## src/rtl/datapath_pkg.sv

```systemverilog
// Shared types and constants for the datapath controller: FSM states, instruction
// classes, opcode/op values, ALU encodings and instruction field positions.
package datapath_pkg;

  typedef enum logic [2:0] {
    S_WAIT, S_DECODE, S_GET_A, S_GET_B, S_CALC, S_WR_REG, S_WR_IMM, S_ERR
  } state_t;

  typedef enum logic [2:0] {
    C_ILL, C_MOVI, C_MOVR, C_ADD, C_CMP, C_AND, C_MVN
  } iclass_t;

  localparam logic [2:0] OPC_MOV    = 3'b110;
  localparam logic [2:0] OPC_ALU    = 3'b101;
  localparam logic [1:0] OP_MOV_IMM = 2'b10;
  localparam logic [1:0] OP_MOV_REG = 2'b00;
  localparam logic [1:0] OP_ADD     = 2'b00;
  localparam logic [1:0] OP_CMP     = 2'b01;
  localparam logic [1:0] OP_AND     = 2'b10;
  localparam logic [1:0] OP_MVN     = 2'b11;

  localparam logic [1:0] ALU_ADD   = 2'b00;
  localparam logic [1:0] ALU_SUB   = 2'b01;
  localparam logic [1:0] ALU_AND   = 2'b10;
  localparam logic [1:0] ALU_NOT_B = 2'b11;

  localparam int OPC_HI = 15, OPC_LO = 13;
  localparam int OP_HI  = 12, OP_LO  = 11;
  localparam int RN_HI  = 10, RN_LO  = 8;
  localparam int RD_HI  = 7,  RD_LO  = 5;
  localparam int SH_HI  = 4,  SH_LO  = 3;
  localparam int RM_HI  = 2,  RM_LO  = 0;
  localparam int IMM_HI = 7,  IMM_LO = 0;

  typedef struct packed {
    iclass_t     cls;
    logic [2:0]  rn;
    logic [2:0]  rd;
    logic [2:0]  rm;
    logic [1:0]  sh;
    logic [1:0]  op;
    logic [15:0] sximm8;
  } dec_t;

  function automatic logic [15:0] sext8(input logic [7:0] v);
    return {{8{v[7]}}, v};
  endfunction

endpackage

```

## src/rtl/datapath_ctrl_instr_dec.sv

```systemverilog
// Combinational instruction decoder: splits the latched instruction into class,
// register indices, shift code, op field and the sign-extended 8-bit immediate.
module instr_dec
  import datapath_pkg::*;
(
  input  logic [15:0] ir,
  output dec_t        dec
);

  logic [2:0] opc;
  logic [1:0] op;

  assign opc = ir[OPC_HI:OPC_LO];
  assign op  = ir[OP_HI:OP_LO];

  always_comb begin
    dec        = '0;
    dec.rn     = ir[RN_HI:RN_LO];
    dec.rd     = ir[RD_HI:RD_LO];
    dec.rm     = ir[RM_HI:RM_LO];
    dec.sh     = ir[SH_HI:SH_LO];
    dec.op     = op;
    dec.sximm8 = sext8(ir[IMM_HI:IMM_LO]);
    dec.cls    = C_ILL;
    if (opc == OPC_MOV) begin
      if (op == OP_MOV_IMM)      dec.cls = C_MOVI;
      else if (op == OP_MOV_REG) dec.cls = C_MOVR;
    end else if (opc == OPC_ALU) begin
      case (op)
        OP_ADD:  dec.cls = C_ADD;
        OP_CMP:  dec.cls = C_CMP;
        OP_AND:  dec.cls = C_AND;
        default: dec.cls = C_MVN;
      endcase
    end
  end

endmodule

```

## src/rtl/datapath_ctrl.sv

```systemverilog
// Multi-cycle Moore controller for the simple datapath. Define
// DATAPATH_CTRL_ILLEGAL_TRAP_EN to trap illegal instructions in ERR; otherwise they are NOPs.
module datapath_ctrl
  import datapath_pkg::*;
(
  input  logic        clk,
  input  logic        reset_n,
  input  logic        s,
  input  logic [15:0] in,
  output logic        w,
  output logic        err,
  output logic [15:0] datapath_in,
  output logic [2:0]  writenum,
  output logic [2:0]  readnum,
  output logic        write,
  output logic        vsel,
  output logic        loada,
  output logic        loadb,
  output logic        loadc,
  output logic        loads,
  output logic        asel,
  output logic        bsel,
  output logic [1:0]  shift,
  output logic [1:0]  ALUop
);

  state_t      state, state_d;
  logic [15:0] ir;
  dec_t        dec;

  instr_dec u_dec (.ir(ir), .dec(dec));

  always_ff @(posedge clk) begin
    if (!reset_n) begin
      state <= S_WAIT;
      ir    <= '0;
    end else begin
      state <= state_d;
      if (state == S_WAIT && s) ir <= in;
    end
  end

  always_comb begin
    state_d = state;
    case (state)
      S_WAIT:   state_d = s ? S_DECODE : S_WAIT;
      S_DECODE: begin
        case (dec.cls)
          C_MOVI:               state_d = S_WR_IMM;
          C_MOVR, C_MVN:        state_d = S_GET_B;
          C_ADD, C_CMP, C_AND:  state_d = S_GET_A;
`ifdef DATAPATH_CTRL_ILLEGAL_TRAP_EN
          default:              state_d = S_ERR;
`else
          default:              state_d = S_WAIT;
`endif
        endcase
      end
      S_GET_A:  state_d = S_GET_B;
      S_GET_B:  state_d = S_CALC;
      S_CALC:   state_d = (dec.cls == C_CMP) ? S_WAIT : S_WR_REG;
      S_WR_REG: state_d = S_WAIT;
      S_WR_IMM: state_d = S_WAIT;
      S_ERR:    state_d = S_ERR;
      default:  state_d = S_WAIT;
    endcase
  end

  // Moore outputs: every strobe and index is zero outside its own state.
  always_comb begin
    w        = (state == S_WAIT);
    readnum  = '0;
    writenum = '0;
    write    = 1'b0;
    vsel     = 1'b0;
    loada    = 1'b0;
    loadb    = 1'b0;
    loadc    = 1'b0;
    loads    = 1'b0;
    asel     = 1'b0;
    bsel     = 1'b0;
    shift    = '0;
    ALUop    = '0;
    case (state)
      S_GET_A: begin
        readnum = dec.rn;
        loada   = 1'b1;
      end
      S_GET_B: begin
        readnum = dec.rm;
        loadb   = 1'b1;
      end
      S_CALC: begin
        loadc = 1'b1;
        shift = dec.sh;
        asel  = (dec.cls == C_MOVR);
        ALUop = (dec.cls == C_MOVR) ? ALU_ADD : dec.op;
        loads = (dec.cls == C_CMP);
      end
      S_WR_REG: begin
        write    = 1'b1;
        writenum = dec.rd;
      end
      S_WR_IMM: begin
        write    = 1'b1;
        vsel     = 1'b1;
        writenum = dec.rn;
      end
      default: ;
    endcase
  end

`ifdef DATAPATH_CTRL_ILLEGAL_TRAP_EN
  assign err = (state == S_ERR);
`else
  assign err = 1'b0;
`endif

  assign datapath_in = dec.sximm8;

endmodule

```

## config.mk

```make
export PLATFORM = asap7
export DESIGN_NAME = datapath_ctrl
export DESIGN_NICKNAME = d
export VERILOG_FILES = /design/src/rtl/datapath_pkg.sv /design/src/rtl/datapath_ctrl_instr_dec.sv /design/src/rtl/datapath_ctrl.sv
export SDC_FILE = /design/constraint.sdc
export NUM_CORES = 1
export LEC_CHECK = 0
export BUFFER_PORTS_ARGS = -buffer_cell BUFx2_ASAP7_75t_R
export CORE_MARGIN = 1.5
export CORE_UTILIZATION = 35
export CORNER = TC
export CTS_BUF_LIST = BUFx16f_ASAP7_75t_R
export DETAILED_ROUTE_END_ITERATION = 6
export PLACE_DENSITY = 0.68
export SLEW_MARGIN = 20
export SYNTH_ARGS = -nofsm -noshare
export SYNTH_HDL_FRONTEND = slang
export SYNTH_SLANG_ARGS = --single-unit
```

## constraint.sdc

```tcl
# times in ps, capacitances in fF
create_clock -name clk -period 390 [get_ports clk]
set_clock_uncertainty 5 [all_clocks]
set_input_delay 78 -clock clk [delete_from_list [all_inputs] [get_ports clk]]
set_output_delay 78 -clock clk [all_outputs]
set_load 5 [all_outputs]
```

Word-level counts from Yosys, hierarchy flattened
Index checks and enable logic that the tools add are counted.
- equal/unequal tests: 17
- multiplexer cells: 21
- reduce and logical (&&, ||, !) cells: 6
- operator list (kind ; count):
    3-bit equality test, second input constant ; 9
    3-bit case mux with 7 select lines ; 1
    3-bit case mux with 3 select lines ; 2
    3-bit by 2-bit equality test with 1-bit output, second input constant ; 4
    3-bit two-way mux ; 4
    3-bit case mux with 2 select lines ; 2
    1-bit two-way mux ; 8
    2-bit two-way mux ; 4
    3-bit by 1-bit equality test with 1-bit output, second input constant ; 2
    2-bit OR reduction ; 2
    3-bit zero test ; 1
    3-bit OR reduction ; 1
    2-bit by 1-bit equality test with 1-bit output, second input constant ; 1
    2-bit equality test, second input constant ; 1
    2-bit zero test ; 1
    1-bit logical AND ; 1
- logic and storage cells: 46
- bits in registers: 19

Longest topological paths before layout
Gate-level depths: netlist (run 1).
- depth in word-level cells: 8
- gate-level depth with buffers: 5

By module
From an unflattened synthesis (run 1), not the netlist that was laid out.
- cell total of the unflattened synthesis: 171
- area total of the unflattened synthesis: 18.779 um^2
- by module, submodules not included (module ; cells each ; area an instance (um^2) ; instances ; seq. area each (um^2)):
    datapath_ctrl ; 130 ; 15.601 ; 1 ; 5.540
    instr_dec ; 41 ; 3.178 ; 1 ; 0.000

Least setup slack after synthesis (run 1)
OpenSTA, ideal clock, no wires.
- path kind: register to output
- start point: reg state[2]
- end point: out asel
- cell stages (with the launch flop): 6
- path slack: 120.1 ps
- arrival time: 186.9 ps
- data required time: 307.0 ps
- cell sequence: DFFHQNx1 BUFx6f INVx2 AND3x1 BUFx3 AND3x1
- cells in the longest elaborated chain, start to end: 2
- RTL lines (item ; RTL line ; RTL):
    start: declaration ; datapath_ctrl.sv:27 ; state_t state, state_d;
    start signal: assignment ; datapath_ctrl.sv:38 ; state <= state_d;
    3-bit equality test ; datapath_ctrl.sv:84 ; case (state)
    1-bit two-way mux ; datapath_ctrl.sv:84 ;
    end: declaration ; datapath_ctrl.sv:21 ; output logic asel,
Every way passes these cells.

Worst setup path in the final report (run 1)
- start point: reg state[0]
- end point: out writenum[1]
- cells in the longest elaborated chain, start to end: 2
- RTL lines (item ; RTL line ; RTL):
    3-bit equality test ; datapath_ctrl.sv:84 ;
    3-bit case mux with 2 select lines (*) ; datapath_ctrl.sv:84 ;
    end: declaration ; datapath_ctrl.sv:13 ; output logic [2:0] writenum,
Mark *: on every way between the ends. The rest lies on a longest branch, timed or not.

==> results.md, run 1 <==
Timing:
- At the pin with the least slew margin, the transition time is 76.8 ps.
- The final number of hold-violating endpoints is 0.
- The worst setup slack after layout is 41.6 ps.
- Setup repair after global routing left no endpoint under its margin.
- The ratio of final minimum period to clock period is 89.3%.
- Setup violations remaining at the end of the flow were counted as 0.
- Based on the critical path, the design can be clocked at up to 2870 MHz.
- The max-slew headroom at the worst pin is 76.0%.
- The number of max-slew violations in the final report is 0.
- The time the worst path needs with I/O delays and setup is 348 ps.
- In the final timing run, aggregate negative setup slack is 0 ps.

Power:
- The total design power is 0.000210 W.
- The leakage power of the design is 19.1 nW.
- The power per cell area is 10000 nW/um^2.
- IR analysis of the VDD net gives a maximum drop of 3450 uV.

Floorplanning:
- The floorplan die width is 9.96 um.
- The effective utilization at floorplan is 36.3%.
- The number of top-level design ports is 55.
- The height of the chip is 9.96 um.
- The placeable core area is 46.7 um^2.
- The count of standard-cell rows is 25.
- The overall die area is 99.2 um^2.

Critical path:
- The largest driver fanout on the critical path is 9.
- The required time of the worst setup path is 307 ps.
- The worst setup path is captured at a primary output.
- The startpoint identified for the worst register-to-register timing path is state[1]$_SDFF_PN0_.
- The largest single stage delay on the critical path is 81 ps.
- The element type at the critical path start is a flop.
- The signal on the critical path passes through INVx1 > NAND2x1 > OAI22x1 > AND2x2 > BUFx2.
- The critical path starts at state[0]$_SDFF_PN0_.
- The critical path is of the reg2out type.
- The slowest stage cell on the critical path is DFFHQNx1_ASAP7_75t_R.
- The data arrival time of the critical path is 265 ps.

Route:
- The number of DRC markers in iteration 0 is 41.
- The remaining design rule violation count is 0.
- After detailed routing, the wire length on M2 is 155 um.
- The first detailed-routing pass took 2 iterations.
- The total number of vias is 1326.
- In the routed layout, each cell is associated on average with a via count of 5.92.
- Wire segments on M4 add up to 42 um in the final route.
- In this run the top signal layer used is M5.
- The count of nets left with antenna violations once routing finished came out at 0.
- The final wirelength is 383 um.
- Dividing the detail-routed wire length by the instance count gives 1.71 um.
- In the detailed route, the total length drawn on M3 is 158 um.

Global route:
- The first global-routing pass estimated 596 um of wire.
- The number of global-route vias before repair is 1227.
- The pin count of the biggest net entering global routing is 22.
- The sum of overflow across all layers after global routing is 0.
- In the global route stage, overall resource usage came out at 4.68%.

Clock network:
- The total clock buffers created by CTS is 3.
- The tree is rooted in a BUFx16f_ASAP7_75t_R.
- The clock-pin slew of the registers on the worst-case setup and hold paths is 10 ps.
- CTS built an H-tree with a depth of 1.
- TritonCTS built the clock tree.
- After clock tree synthesis, the setup repair step added 0 buffers.
- The clock insertion delay at the later pin of the skew report is 37 ps.
- The post-cts hold buffer count is 0.
- The tree built by TritonCTS fans out to 19 sinks.
- Once the clock tree was built, the resizer swapped 0 gates to a different size.
- The longest clock path from root to sink contains 2 buffers.

Yosys:
- Averaged over all synthesized cells, the footprint is 0.118 um^2.
- The most common cell in the synthesized netlist is BUFx2_ASAP7_75t_R.
- In this run, synthesis produced a sequential element count of 19.
- The synthesized netlist contains 22 unique library cells.
- Sorting the synthesized cells by area gives the leading types as DFFHQNx1_ASAP7_75t_R 33%, OA211x2_ASAP7_75t_R 12%, BUFx2_ASAP7_75t_R 9.0%.
- Of all cell types, the one taking the most synthesized area is DFFHQNx1_ASAP7_75t_R.
- Summing every instance area after synthesis gives 17.0 um^2.
- In the synthesized netlist, the cells that appear most often are 21 x BUFx2_ASAP7_75t_R, 19 x DFFHQNx1_ASAP7_75t_R, 18 x INVx1_ASAP7_75t_R, 18 x OA211x2_ASAP7_75t_R, 15 x AO21x1_ASAP7_75t_R.
- The share of the yosys chip area belonging to registers is 32.7%.
- For this run, the number of Yosys warnings is 1.
- The post-synthesis async set-or-reset flop share is 0%.
- In this run the biggest area consumer among cell types represents 32.7% of the synthesized area.
- The most used flip-flop cell after synthesis is DFFHQNx1_ASAP7_75t_R.
- Counting every instance in the synthesized netlist gives 144.

Place:
- Once detailed placement completed, the half-perimeter wirelength came to 302 um.
- The count of port buffers added during placement is 52.
- The placed instance area is 19.9 um^2.
- Before CTS, the worst setup slack after placement is 83.3 ps.
- In this run, placement finished with an instance count of 220.
- The congestion estimate from routability-driven global placement came to 0.495.

Worst hold path:
- The worst hold path begins at in[15].
- The path class of the tightest hold or removal check is in2reg.

Layout:
- The synthesis-to-layout area growth is 23.4%.
- The count of antenna diodes in the layout is 0.
- The post-route netlist has 52.9% of its cells at a drive strength greater than 1.
- The number of non-filler instances in the completed layout is 224.
- The count of nets after finishing is 194.
- Fill cells in the final layout number 248.
- With fillers left out, the area of the finished cells amounts to 20.9 um^2.

Run:
- Across the run, the number of max-cap violations was 0.

Outcome:
- The run finished with clean final reports.
state kept, by name, indices dropped and copies added, names as in the netlist:
register and flops:
ir 16, state 3
report_power, final:
group | switching, W | internal (W) | total, W
clock | 0.0000227 | 0.0000539 | 0.0000765
combinational | 0.0000340 | 0.0000248 | 0.0000588
sequential | 0.00000678 | 0.0000678 | 0.0000746
path summary, 6_finish.rpt:
check,end,slack [ps],depth (start not counted)
setup / recovery,writenum[1],42,5
hold / removal,ir[15]$_SDFFE_PN0P_,69,2
hold reg to reg,ir[10]$_SDFFE_PN0P_,89,2
setup reg to reg,ir[8]$_SDFFE_PN0P_,146,4
metrics by stage:
stage	hold slack, ps	util [%]
detailed placement	89.0	42.7
CTS	69.0	44.8
global placement	88.2	42.7
floorplan	84.7	-
finish	69.5	44.8
global route	68.4	44.8
cells in the final DEF (no fill, tap or decap):
cell type	Yosys	layout
BUFx2_ASAP7_75t_R	21	52
DFFHQNx1_ASAP7_75t_R	19	19
INVx1_ASAP7_75t_R	18	18
OA211x2_ASAP7_75t_R	18	18
AO21x1_ASAP7_75t_R	15	15
AND2x2_ASAP7_75t_R	11	11
AND3x1_ASAP7_75t_R	6	6
OAI22x1_ASAP7_75t_R	6	6
NAND2x1_ASAP7_75t_R	5	5
AND4x1_ASAP7_75t_R	5	5
OR3x1_ASAP7_75t_R	3	3
OA21x2_ASAP7_75t_R	3	3
BUFx16f_ASAP7_75t_R	0	3
INVx2_ASAP7_75t_R	1	2
TIELOx1_ASAP7_75t_R	1	2
AND3x4_ASAP7_75t_R	1	1
AOI21x1_ASAP7_75t_R	1	1
OR5x1_ASAP7_75t_R	1	1
AO221x1_ASAP7_75t_R	1	1
NAND2x2_ASAP7_75t_R	1	1
XNOR2x2_ASAP7_75t_R	1	1
final cells by class:
cell class	count	area (um^2)	share of cell area, %
clock inverters	1	0.0583	0.279
repair buffers	52	3.79	18.1
multi-input cells	78	8.18	39.1
well taps	50	1.46	6.97
inverters	19	0.846	4.04
flip-flops and latches	19	5.54	26.5
clock buffers	3	0.962	4.60
tie cells	2	0.0875	0.418
cells by family (layout without fill, tap and decap cells):
family | after synthesis | after routing | synth area share, %
AOI/OAI and AO/OA | 44 | 44 | 28.6
xor gates and xnor gates | 1 | 1 | 0.946
buffers and inverters | 46 | 75 | 18.8
DFF | 19 | 19 | 32.7
other | 1 | 2 | 0.258
and+or+nand+nor | 33 | 33 | 18.7
critical path: cells and delay by family, from the launching register on:
family / cells / cell delay (ps)
compound gates: 1 / 19
buf+inv: 2 / 63
flops: 1 / 81
simple gates: 2 / 64
layer usage:
metal  up-vias  track usage [%]
M1         535                -
M2         670             10.4
M3          93             7.75
M4          28             2.16
M5           0             2.83
M6           0                0
M7           -                0
Note: power is estimated with default switching activity, not from simulation.
==> run 2: changes to the inputs <==
--- a/config.mk
+++ b/config.mk
@@ -11,8 +11,10 @@
 export CORNER = TC
 export CTS_BUF_LIST = BUFx16f_ASAP7_75t_R
 export DETAILED_ROUTE_END_ITERATION = 6
-export PLACE_DENSITY = 0.68
+export PLACE_DENSITY = 0.67
 export SLEW_MARGIN = 20
 export SYNTH_ARGS = -nofsm -noshare
 export SYNTH_HDL_FRONTEND = slang
+export SYNTH_HIERARCHICAL = 1
+export SYNTH_MINIMUM_KEEP_SIZE = 0
 export SYNTH_SLANG_ARGS = --single-unit
==> run 2 against run 1 <==
Net effect: flip-flop and latch count unchanged; design area rose by 3.2%; largest cell class unchanged; count of clock-buffer cells in the layout did not move; final cell count grew 6.3%; die area up 7.4%; area after synthesis grew 11%; hold slack better by 0.21 ps; register-to-register slack got worse by 16 ps; maximum frequency is 2.4% lower; clock power increased by 0.9%; first-iteration DRC count down 12%; setup slack got worse by 8.6 ps.
==> results.md, run 2 <==
Outcome:
- Status: finished, final reports clean (unchanged).

Timing:
- The ratio of final minimum period to clock period came to 91.5% (was 89.3%).
- The number of setup violations in the final report came to 0 (unchanged).
- The final sum of negative setup slack is 0 ps (unchanged).
- The number of max-slew violations in the final report is 0 (unchanged).
- The transition at the pin with the smallest max-transition slack came to 74.8 ps (was 76.8 ps).
- The peak clock frequency supported by timing came to 2800 MHz (was 2870 MHz).
- The max-slew headroom at the worst pin is 76.6% (was 76.0%).
- The time the worst path needs with I/O delays and setup came to 357 ps (was 348 ps).
- The final number of hold-violating endpoints is 0 (unchanged).
- Setup repair after global routing missed its margin: no (unchanged).
- The worst setup slack after layout is 33.1 ps (was 41.6 ps).

Floorplanning:
- The number of top-level design ports is 55 (unchanged).
- The placeable core area is 51.2 um^2 (was 46.7 um^2).
- The effective utilization at floorplan is 36.7% (was 36.3%).
- The floorplan die width is 10.3 um (was 9.96 um).
- The count of standard-cell rows is 26 (was 25).
- The overall die area is 107 um^2 (was 99.2 um^2).
- The height of the chip was 10.3 um (was 9.96 um).

Clock network:
- The library cell used as clock root buffer is BUFx16f_ASAP7_75t_R (unchanged).
- The post-cts hold buffer count came to 0 (unchanged).
- The H-tree depth is 1 (unchanged).
- The clock sink total was 19 (unchanged).
- The number of cells upsized or downsized after cts is 0 (unchanged).
- The buffers inserted during post-CTS setup optimization is 0 (unchanged).
- The worst-case clock buffer depth came to 2 (unchanged).
- The clock-pin slew of the registers on the worst-case setup and hold paths was 10 ps (about the same).
- The total clock buffers created by CTS is 3 (unchanged).
- The clock insertion delay at the later pin of the skew report is 36 ps (was 37 ps).
- The TritonCTS clock tree was done (unchanged).

Critical path:
- The element type at the critical path start is a flop (unchanged).
- The cell depth of the worst flop-to-flop path is 8 (was 4).
- The dominant delay contributor by cell family on the critical path is simple AND/OR/NAND/NOR gates (was flip-flops).
- The setup slack of the worst register-to-register path was 131 ps (was 146 ps).
- Chain of cells forming the critical path: INVx1 > XOR2x1 > AND3x1 > OA21x2 > INVx1 > OR3x1 > AND3x1 > BUFx2 (was INVx1 > NAND2x1 > OAI22x1 > AND2x2 > BUFx2).
- The delay contributed by the slowest stage of the critical path was 46 ps (was 81 ps).
- The nature of the critical path endpoint is a primary output (unchanged).
- The slowest stage cell on the critical path is DFFHQNx1_ASAP7_75t_R (unchanged).
- The reg-to-reg critical path endpoint is state[0]$_SDFF_PN0_ (was ir[8]$_SDFFE_PN0P_).
- The largest driver fanout on the critical path is 6 (was 9).
- The total stage count of the critical path is 8 (was 5).
- The buffers plus inverters on the worst setup path is 3 (was 2).
- The required time of the worst setup path was 307 ps (about the same).
- The reg-to-reg startpoint is ir[13]$_SDFFE_PN0P_ (was state[1]$_SDFF_PN0_).
- The category of the critical setup timing path was reg2out (unchanged).
- The data arrival time of the critical path is 274 ps (was 265 ps).

Yosys:
- The cell type with the largest total area after synthesis is DFFHQNx1_ASAP7_75t_R (unchanged).
- Synth top area cells: DFFHQNx1_ASAP7_75t_R 30%, BUFx2_ASAP7_75t_R 14%, OA211x2_ASAP7_75t_R 12% (was DFFHQNx1_ASAP7_75t_R 33%, OA211x2_ASAP7_75t_R 12%, BUFx2_ASAP7_75t_R 9.0%).
- The most used flip-flop cell after synthesis is DFFHQNx1_ASAP7_75t_R (unchanged).
- The synthesized-area fraction occupied by ao, oa, aoi and oai cells is 27.8% (was 28.6%).
- The post-synth design cell area is 18.8 um^2 (was 17.0 um^2).
- The share of the synthesized netlist area taken by xor and xnor gates was 0.932% (was 0.946%).
- The number of distinct library cells after synthesis came to 26 (was 22).
- The share of the yosys chip area belonging to registers is 29.5% (was 32.7%).
- The mean cell area of the mapped netlist is 0.110 um^2 (was 0.118 um^2).
- The count of yosys warnings during synthesis is 33 (was 1).
- The number of flip-flops and latches in the synthesized netlist is 19 (unchanged).
- The post-synthesis async set-or-reset flop share is 0% (unchanged).
- Synth top cells by count: 36 x BUFx2_ASAP7_75t_R, 26 x INVx1_ASAP7_75t_R, 19 x DFFHQNx1_ASAP7_75t_R, 19 x OA211x2_ASAP7_75t_R, 17 x AO21x1_ASAP7_75t_R (was 21 x BUFx2_ASAP7_75t_R, 19 x DFFHQNx1_ASAP7_75t_R, 18 x INVx1_ASAP7_75t_R, 18 x OA211x2_ASAP7_75t_R, 15 x AO21x1_ASAP7_75t_R).
- The post-synthesis instance total came to 171 (was 144).
- The fraction of post-synthesis cell area in the top cell type by area came to 29.5% (was 32.7%).
- The post-synthesis simple-gate area fraction is 16.5% (was 18.7%).
- The dominant combinational cell family by area after synthesis is compound AO/OA/AOI/OAI gates (unchanged).
- The most common cell in the synthesized netlist was BUFx2_ASAP7_75t_R (unchanged).
- The adder-cell share of the synthesized area is 0% (unchanged).

Global route:
- The first-pass GRT wire length came to 623 um (was 596 um).
- The total routing resource utilization after global routing was 4.43% (was 4.68%).
- The sum of overflow across all layers after global routing is 0 (unchanged).
- The number of global-route vias before repair is 1315 (was 1227).
- The pin count of the biggest net entering global routing is 21 (was 22).

Place:
- The placed instance area is 20.6 um^2 (was 19.9 um^2).
- The worst setup timing slack at the placement stage is 72.4 ps (was 83.3 ps).
- The count of port buffers added during placement is 52 (unchanged).
- The detailed-placement wirelength estimate is 307 um (was 302 um).
- The routability-driven placement congestion ratio is 0.516 (was 0.495).

Route:
- The post-detailed-route count of antenna-violating nets came to 0 (unchanged).
- The remaining design rule violation count is 0 (unchanged).
- The number of DRC markers in iteration 0 came to 36 (was 41).
- The final routed wire length divided by cell count is 1.67 um (was 1.71 um).
- The final wirelength is 398 um (was 383 um).
- The ratio of routed vias to standard cells is 5.89 (was 5.92).
- The total number of vias is 1402 (was 1326).
- The total iterations of the first detailed-routing run was 2 (unchanged).

Layout:
- Top library cells by usage in the layout, fill and taps aside: 52 x BUFx2_ASAP7_75t_R, 26 x INVx1_ASAP7_75t_R, 19 x OA211x2_ASAP7_75t_R, 19 x DFFHQNx1_ASAP7_75t_R, 17 x AO21x1_ASAP7_75t_R (was 52 x BUFx2_ASAP7_75t_R, 19 x DFFHQNx1_ASAP7_75t_R, 18 x INVx1_ASAP7_75t_R, 18 x OA211x2_ASAP7_75t_R, 15 x AO21x1_ASAP7_75t_R).
- The register name with the most flops is ir (unchanged).
- The leading cell type in the layout, fill and taps excluded is BUFx2_ASAP7_75t_R (unchanged).
- Top flop regs: ir x16, state x3 (unchanged).
- The cell area after layout is 21.6 um^2 (was 20.9 um^2).
- The utilization after layout came to 42.2% (was 44.8%).
- The number of flip-flops under the largest register name is 16 (unchanged).
- The synthesis-to-layout area growth is 15.0% (was 23.4%).
- The fraction of final layout cells with drive strength greater than 1 is 48.9% (was 52.9%).
- The count of nets after finishing was 206 (was 194).
- The count of antenna diodes in the layout was 0 (unchanged).

Worst hold path:
- The worst min-delay path endpoint was ir[1]$_SDFFE_PN0P_ (was ir[15]$_SDFFE_PN0P_).
- The type of the worst min-delay path is in2reg (unchanged).
- The worst hold path depth was 2 (unchanged).
- The hold path startpoint is in[1] (was in[15]).

Power:
- The leakage power of the design was 19.8 nW (was 19.1 nW).
- The worst vdd rail ir drop came to 3520 uV (was 3450 uV).
- The power per cell area came to 10300 nW/um^2 (was 10000 nW/um^2).

Run:
- The number of violations of the max-capacitance limit is 0 (unchanged).
-- run 2: area by class of cell --
cell class,instances,area [um^2]
Timing Repair Buffer,52,3.79
Sequential cell,19,5.54
Inverter,26,1.14
Multi-Input combinational cell,83,8.50
Fill cell,296,29.6
Clock buffer,3,0.962
Tap cell,52,1.52
Clock inverter,1,0.0583
Tie cell,2,0.0875
-- run 2: logic make-up (layout without fill, tap and decap cells) --
kind of cell / Yosys count / after routing
other: 1 / 2
xor gates and xnor gates: 1 / 1
buffers and inverters: 68 / 82
DFF: 19 / 19
and+or+nand+nor: 34 / 34
AOI/OAI and AO/OA: 48 / 48
-- run 2: per-layer routing --
metal	part of all wire, %	vias up	GRT usage, %	wire length [um]
M6	0	0	0	0
M7	0	-	0	0
M2	38	713	9.27	153
M3	45	86	8.02	178
M4	11	36	2.49	42
M1	-	567	-	-
M5	5.8	0	1.92	23
-- run 2: worst reg2reg max path, delay by kind of cell (launching register included) --
kind	cells	stage delay, ps
buffers and inverters	1	21
AO/OA/AOI/OAI	3	80
XOR/XNOR	1	29
flip-flops	1	48
AND/OR/NAND/NOR	3	71
-- run 2: report_power, final --
group	internal [W]	leakage [nW]	total (W)	switching, W
clock network	0.0000539	1.59	0.0000772	0.0000233
registers	0.0000697	4.29	0.0000735	0.00000382
logic	0.0000300	13.9	0.0000721	0.0000421
total	0.000154	19.8	0.000223	0.0000692
-- run 2: through the flow --
step	hold slack, ps	power [W]	cells
after floorplan	73.3	0.000151	172
after global placement	77.2	0.000147	234
after detailed placement	78.7	0.000147	234
after CTS	69.1	0.000224	238
after global routing	69.7	0.000229	238
final	69.7	0.000223	238
-- run 2: how the worst max path moves through the flow --
stage	start	slack (ps)	end
after floorplan	ir[13]$_SDFFE_PN0P_	91	ALUop[0]
after global placement	ir[13]$_SDFFE_PN0P_	74	ALUop[0]
after detailed placement	ir[13]$_SDFFE_PN0P_	72	ALUop[0]
after CTS	ir[13]$_SDFFE_PN0P_	32	ALUop[0]
after global routing	ir[13]$_SDFFE_PN0P_	22	ALUop[1]
final	ir[13]$_SDFFE_PN0P_	33	ALUop[0]
==> run 3: changes to the inputs <==
--- a/config.mk
+++ b/config.mk
@@ -5,13 +5,14 @@
 export SDC_FILE = /design/constraint.sdc
 export NUM_CORES = 1
 export LEC_CHECK = 0
+export ABC_AREA = 1
 export BUFFER_PORTS_ARGS = -buffer_cell BUFx2_ASAP7_75t_R
-export CORE_MARGIN = 1.5
 export CORE_UTILIZATION = 35
 export CORNER = TC
 export CTS_BUF_LIST = BUFx16f_ASAP7_75t_R
 export DETAILED_ROUTE_END_ITERATION = 6
-export PLACE_DENSITY = 0.67
+export PLACE_DENSITY = 0.65
+export SETUP_SLACK_MARGIN = 50.0
 export SLEW_MARGIN = 20
 export SYNTH_ARGS = -nofsm -noshare
 export SYNTH_HDL_FRONTEND = slang
==> run 3 against run 2 <==
Net effect: die area decreased by 7.2%; hold slack got worse by 8.3 ps; flip-flop and latch count unchanged; global-route usage increased by 0.65 points; synthesized cell count increased by 12%; non-clock buffer count increased by 10; largest cell class unchanged; highest routed layer unchanged.
==> results.md, run 3 <==
Outcome:
- Status: finished, final reports clean (unchanged).

Timing:
- The number of setup violations in the final report is 0 (unchanged).
- Setup repair after global routing missed its margin: yes (was no).
- The time the worst path needs with I/O delays and setup is 339 ps (was 357 ps).
- The transition at the pin with the smallest max-transition slack is 119 ps (was 74.8 ps).
- The peak clock frequency supported by timing is 2950 MHz (was 2800 MHz).
- The number of max-slew violations in the final report was 0 (unchanged).
- The ratio of final minimum period to clock period is 86.9% (was 91.5%).
- The max-slew headroom at the worst pin is 62.7% (was 76.6%).
- The final number of hold-violating endpoints is 0 (unchanged).
- The worst setup slack after layout came to 51.1 ps (was 33.1 ps).
- The final sum of negative setup slack is 0 ps (unchanged).

Floorplanning:
- The floorplan die width is 9.95 um (was 10.3 um).
- The height of the chip is 9.95 um (was 10.3 um).
- The overall die area is 98.9 um^2 (was 107 um^2).
- The number of top-level design ports is 55 (unchanged).
- The effective utilization at floorplan came to 35.8% (was 36.7%).
- The count of standard-cell rows is 29 (was 26).
- The placeable core area is 61.7 um^2 (was 51.2 um^2).

Clock network:
- The total clock buffers created by CTS was 3 (unchanged).
- The clock-pin slew of the registers on the worst-case setup and hold paths is 10 ps (about the same).
- The H-tree depth is 1 (unchanged).
- The clock insertion delay at the later pin of the skew report is 36 ps (about the same).
- The TritonCTS clock tree was done (unchanged).
- The clock sink total came to 19 (unchanged).
- The worst-case clock buffer depth is 2 (unchanged).
- The post-cts hold buffer count came to 0 (unchanged).
- The library cell used as clock root buffer is BUFx16f_ASAP7_75t_R (unchanged).

Yosys:
- The most common cell in the synthesized netlist is BUFx2_ASAP7_75t_R (unchanged).
- The post-synth design cell area was 22.1 um^2 (was 18.8 um^2).
- The share of the yosys chip area belonging to registers is 25.1% (was 29.5%).
- The post-synthesis async set-or-reset flop share was 0% (unchanged).
- The post-synthesis instance total was 191 (was 171).
- The number of flip-flops and latches in the synthesized netlist is 19 (unchanged).
- The number of distinct library cells after synthesis is 26 (unchanged).
- The mean cell area of the mapped netlist was 0.116 um^2 (was 0.110 um^2).
- The cell type with the largest total area after synthesis is DFFHQNx1_ASAP7_75t_R (unchanged).
- The most used flip-flop cell after synthesis is DFFHQNx1_ASAP7_75t_R (unchanged).
- The fraction of post-synthesis cell area in the top cell type by area is 25.1% (was 29.5%).
- The count of yosys warnings during synthesis came to 33 (unchanged).
- Synth top area cells: DFFHQNx1_ASAP7_75t_R 25%, NAND3x1_ASAP7_75t_R 13%, BUFx2_ASAP7_75t_R 12% (was DFFHQNx1_ASAP7_75t_R 30%, BUFx2_ASAP7_75t_R 14%, OA211x2_ASAP7_75t_R 12%).
- Synth top cells by count: 37 x BUFx2_ASAP7_75t_R, 23 x INVx1_ASAP7_75t_R, 21 x AOI21x1_ASAP7_75t_R, 19 x DFFHQNx1_ASAP7_75t_R, 18 x NAND3x1_ASAP7_75t_R (was 36 x BUFx2_ASAP7_75t_R, 26 x INVx1_ASAP7_75t_R, 19 x DFFHQNx1_ASAP7_75t_R, 19 x OA211x2_ASAP7_75t_R, 17 x AO21x1_ASAP7_75t_R).

Route:
- The total number of vias is 1493 (was 1402).
- The amount of wire on M4 after detailed routing was 38 um (was 42 um).
- The total iterations of the first detailed-routing run is 4 (was 2).
- The ratio of routed vias to standard cells is 5.45 (was 5.89).
- The M3 wirelength from detailed routing is 166 um (was 178 um).
- The number of DRC markers in iteration 0 is 26 (was 36).
- The final wirelength is 388 um (was 398 um).
- The post-detailed-route count of antenna-violating nets is 0 (unchanged).
- The final routed wire length divided by cell count came to 1.42 um (was 1.67 um).
- The detailed-routing wirelength on M2 came to 160 um (was 153 um).
- The remaining design rule violation count is 0 (unchanged).

Critical path:
- The data arrival time of the critical path came to 256 ps (was 274 ps).
- The delay contributed by the slowest stage of the critical path is 56 ps (was 46 ps).
- The category of the critical setup timing path was reg2out (unchanged).
- The nature of the critical path endpoint is a primary output (unchanged).
- The slowest stage cell on the critical path is DFFHQNx1_ASAP7_75t_R (unchanged).
- The cell depth of the worst flop-to-flop path is 5 (was 8).
- The dominant delay contributor by cell family on the critical path is simple AND/OR/NAND/NOR gates (unchanged).
- Counting stages on the worst path, the most repeated cell is BUFx3_ASAP7_75t_R.
- The largest driver fanout on the critical path is 4 (was 6).
- Chain of cells forming the critical path: INVx2 > BUFx3 > AND2x4 > NAND2x1 > NAND2x2 > OR3x1 > AND3x1 > BUFx3 (was INVx1 > XOR2x1 > AND3x1 > OA21x2 > INVx1 > OR3x1 > AND3x1 > BUFx2).
- The buffers plus inverters on the worst setup path is 3 (unchanged).
- The total stage count of the critical path is 8 (unchanged).
- The required time of the worst setup path is 307 ps (about the same).
- The element type at the critical path start is a flop (unchanged).

Global route:
- The sum of overflow across all layers after global routing is 0 (unchanged).
- The M4 track demand over resource is 2.81% (was 2.49%).
- The pin count of the biggest net entering global routing is 27 (was 21).
- The M3 usage is 9.05% (was 8.02%).
- The global-route M2 utilization was 11.2% (was 9.27%).
- The first-pass GRT wire length is 653 um (was 623 um).
- The total routing resource utilization after global routing is 5.08% (was 4.43%).
- The number of global-route vias before repair is 1502 (was 1315).
- The busiest layer in global routing is M2 (unchanged).

Layout:
- The fraction of final layout cells with drive strength greater than 1 is 40.7% (was 48.9%).
- The register name with the most flops is ir (unchanged).
- The count of nets after finishing is 236 (was 206).
- The leading cell type in the layout, fill and taps excluded is BUFx2_ASAP7_75t_R (unchanged).
- Top flop regs: ir x16, state x3 (unchanged).
- The number of flip-flops under the largest register name came to 16 (unchanged).
- The count of antenna diodes in the layout came to 0 (unchanged).
- The number of non-filler instances in the completed layout is 274 (was 238).
- Top library cells by usage in the layout, fill and taps aside: 48 x BUFx2_ASAP7_75t_R, 21 x AOI21x1_ASAP7_75t_R, 19 x DFFHQNx1_ASAP7_75t_R, 18 x NAND3x1_ASAP7_75t_R, 17 x INVx1_ASAP7_75t_R (was 52 x BUFx2_ASAP7_75t_R, 26 x INVx1_ASAP7_75t_R, 19 x OA211x2_ASAP7_75t_R, 19 x DFFHQNx1_ASAP7_75t_R, 17 x AO21x1_ASAP7_75t_R).
- The synthesis-to-layout area growth is 18.4% (was 15.0%).

Power:
- The power per cell area is 6880 nW/um^2 (was 10300 nW/um^2).
- The leakage power of the design came to 24.4 nW (was 19.8 nW).
- The total design power is 0.000180 W (was 0.000223 W).
- The worst vdd rail ir drop is 2260 uV (was 3520 uV).

Run:
- The number of violations of the max-capacitance limit is 0 (unchanged).

Place:
- The routability-driven placement congestion ratio is 0.513 (was 0.516).
- The worst setup timing slack at the placement stage is 58.9 ps (was 72.4 ps).
- The count of port buffers added during placement was 52 (unchanged).
- The detailed-placement wirelength estimate is 309 um (was 307 um).
- The post-placement cell count is 262 (was 234).

Worst hold path:
- The type of the worst min-delay path was reg2reg (was in2reg).
- The worst hold path depth is 2 (unchanged).
run 3: cell count changes after synthesis, sizes merged, moves of 8 or more:
| cell | before | now |
|---|---|---|
| NOR2 | 3 | 11 |
| OA211 | 19 | 0 |
| NAND2 | 4 | 12 |
| NAND3 | 0 | 18 |
| AOI21 | 1 | 21 |
run 3: cells by family (layout without fill, tap and decap cells):
kind of cell	count (synthesis)	count (layout)	synth area share, %
AO/OA/AOI/OAI	45	45	22.2
XOR/XNOR	1	1	0.792
buffers and inverters	68	92	21.2
flip-flops	19	19	25.1
other	1	2	0.198
AND/OR/NAND/NOR	57	57	30.5
run 3: repair_timing:
item | 4_1_cts | 5_1_grt
gates resized for setup | 11 | 0
setup buffers | 5 | 3
pin swaps | 1 | 2
endpoints found under the setup margin | 4 | 4
run 3: worst register-to-register path, stage delays in order, from the launching register on:
cell,delay (ps)
DFFHQNx1_ASAP7_75t_R,77
NAND2x2_ASAP7_75t_R,29
NOR2x2_ASAP7_75t_R,27
BUFx3_ASAP7_75t_R,56
AO21x1_ASAP7_75t_R,46
AOI21x1_ASAP7_75t_R,12
run 3: final cells by class:
class                   count  area (um^2)
clock buffers               3        0.962
clock inverters             1       0.0437
fillers                   321         35.6
inverters                  26         1.30
multi-input cells         103         11.8
flip-flops and latches     19         5.54
well taps                  58         1.69
tie cells                   2       0.0875
repair buffers             62         4.72
run 3: power by group:
group / switching [W] / total, W / internal (W)
clock: 0.0000217 / 0.0000754 / 0.0000537
sequential: 0.00000234 / 0.0000651 / 0.0000627
combinational: 0.0000254 / 0.0000395 / 0.0000141
run 3: through the flow:
stage                     instance area [um^2]  util (%)  hold WS [ps]
after floorplan                           22.1         -          59.3
after global placement                    24.3      39.4          60.5
after detailed placement                  24.3      39.4          60.8
after CTS                                 25.9      42.0          61.5
after global routing                      26.2      42.4          63.9
final                                     26.2      42.4          61.4
run 3: final timing paths:
kind                            slack, ps                   to                 from
worst min register to register         61   ir[1]$_SDFFE_PN0P_   ir[1]$_SDFFE_PN0P_
worst min-delay path                   61   ir[1]$_SDFFE_PN0P_   ir[1]$_SDFFE_PN0P_
worst max register to register        122  ir[13]$_SDFFE_PN0P_  state[1]$_SDFF_PN0_
worst max-delay path                   51             ALUop[0]  ir[12]$_SDFFE_PN0P_
run 3: routing by layer:
metal	part of all wire, %	vias up
M1	-	632
M2	41	748
M3	43	80
M4	9.8	33
M5	5.9	0
M6	0	0
M7	0	-
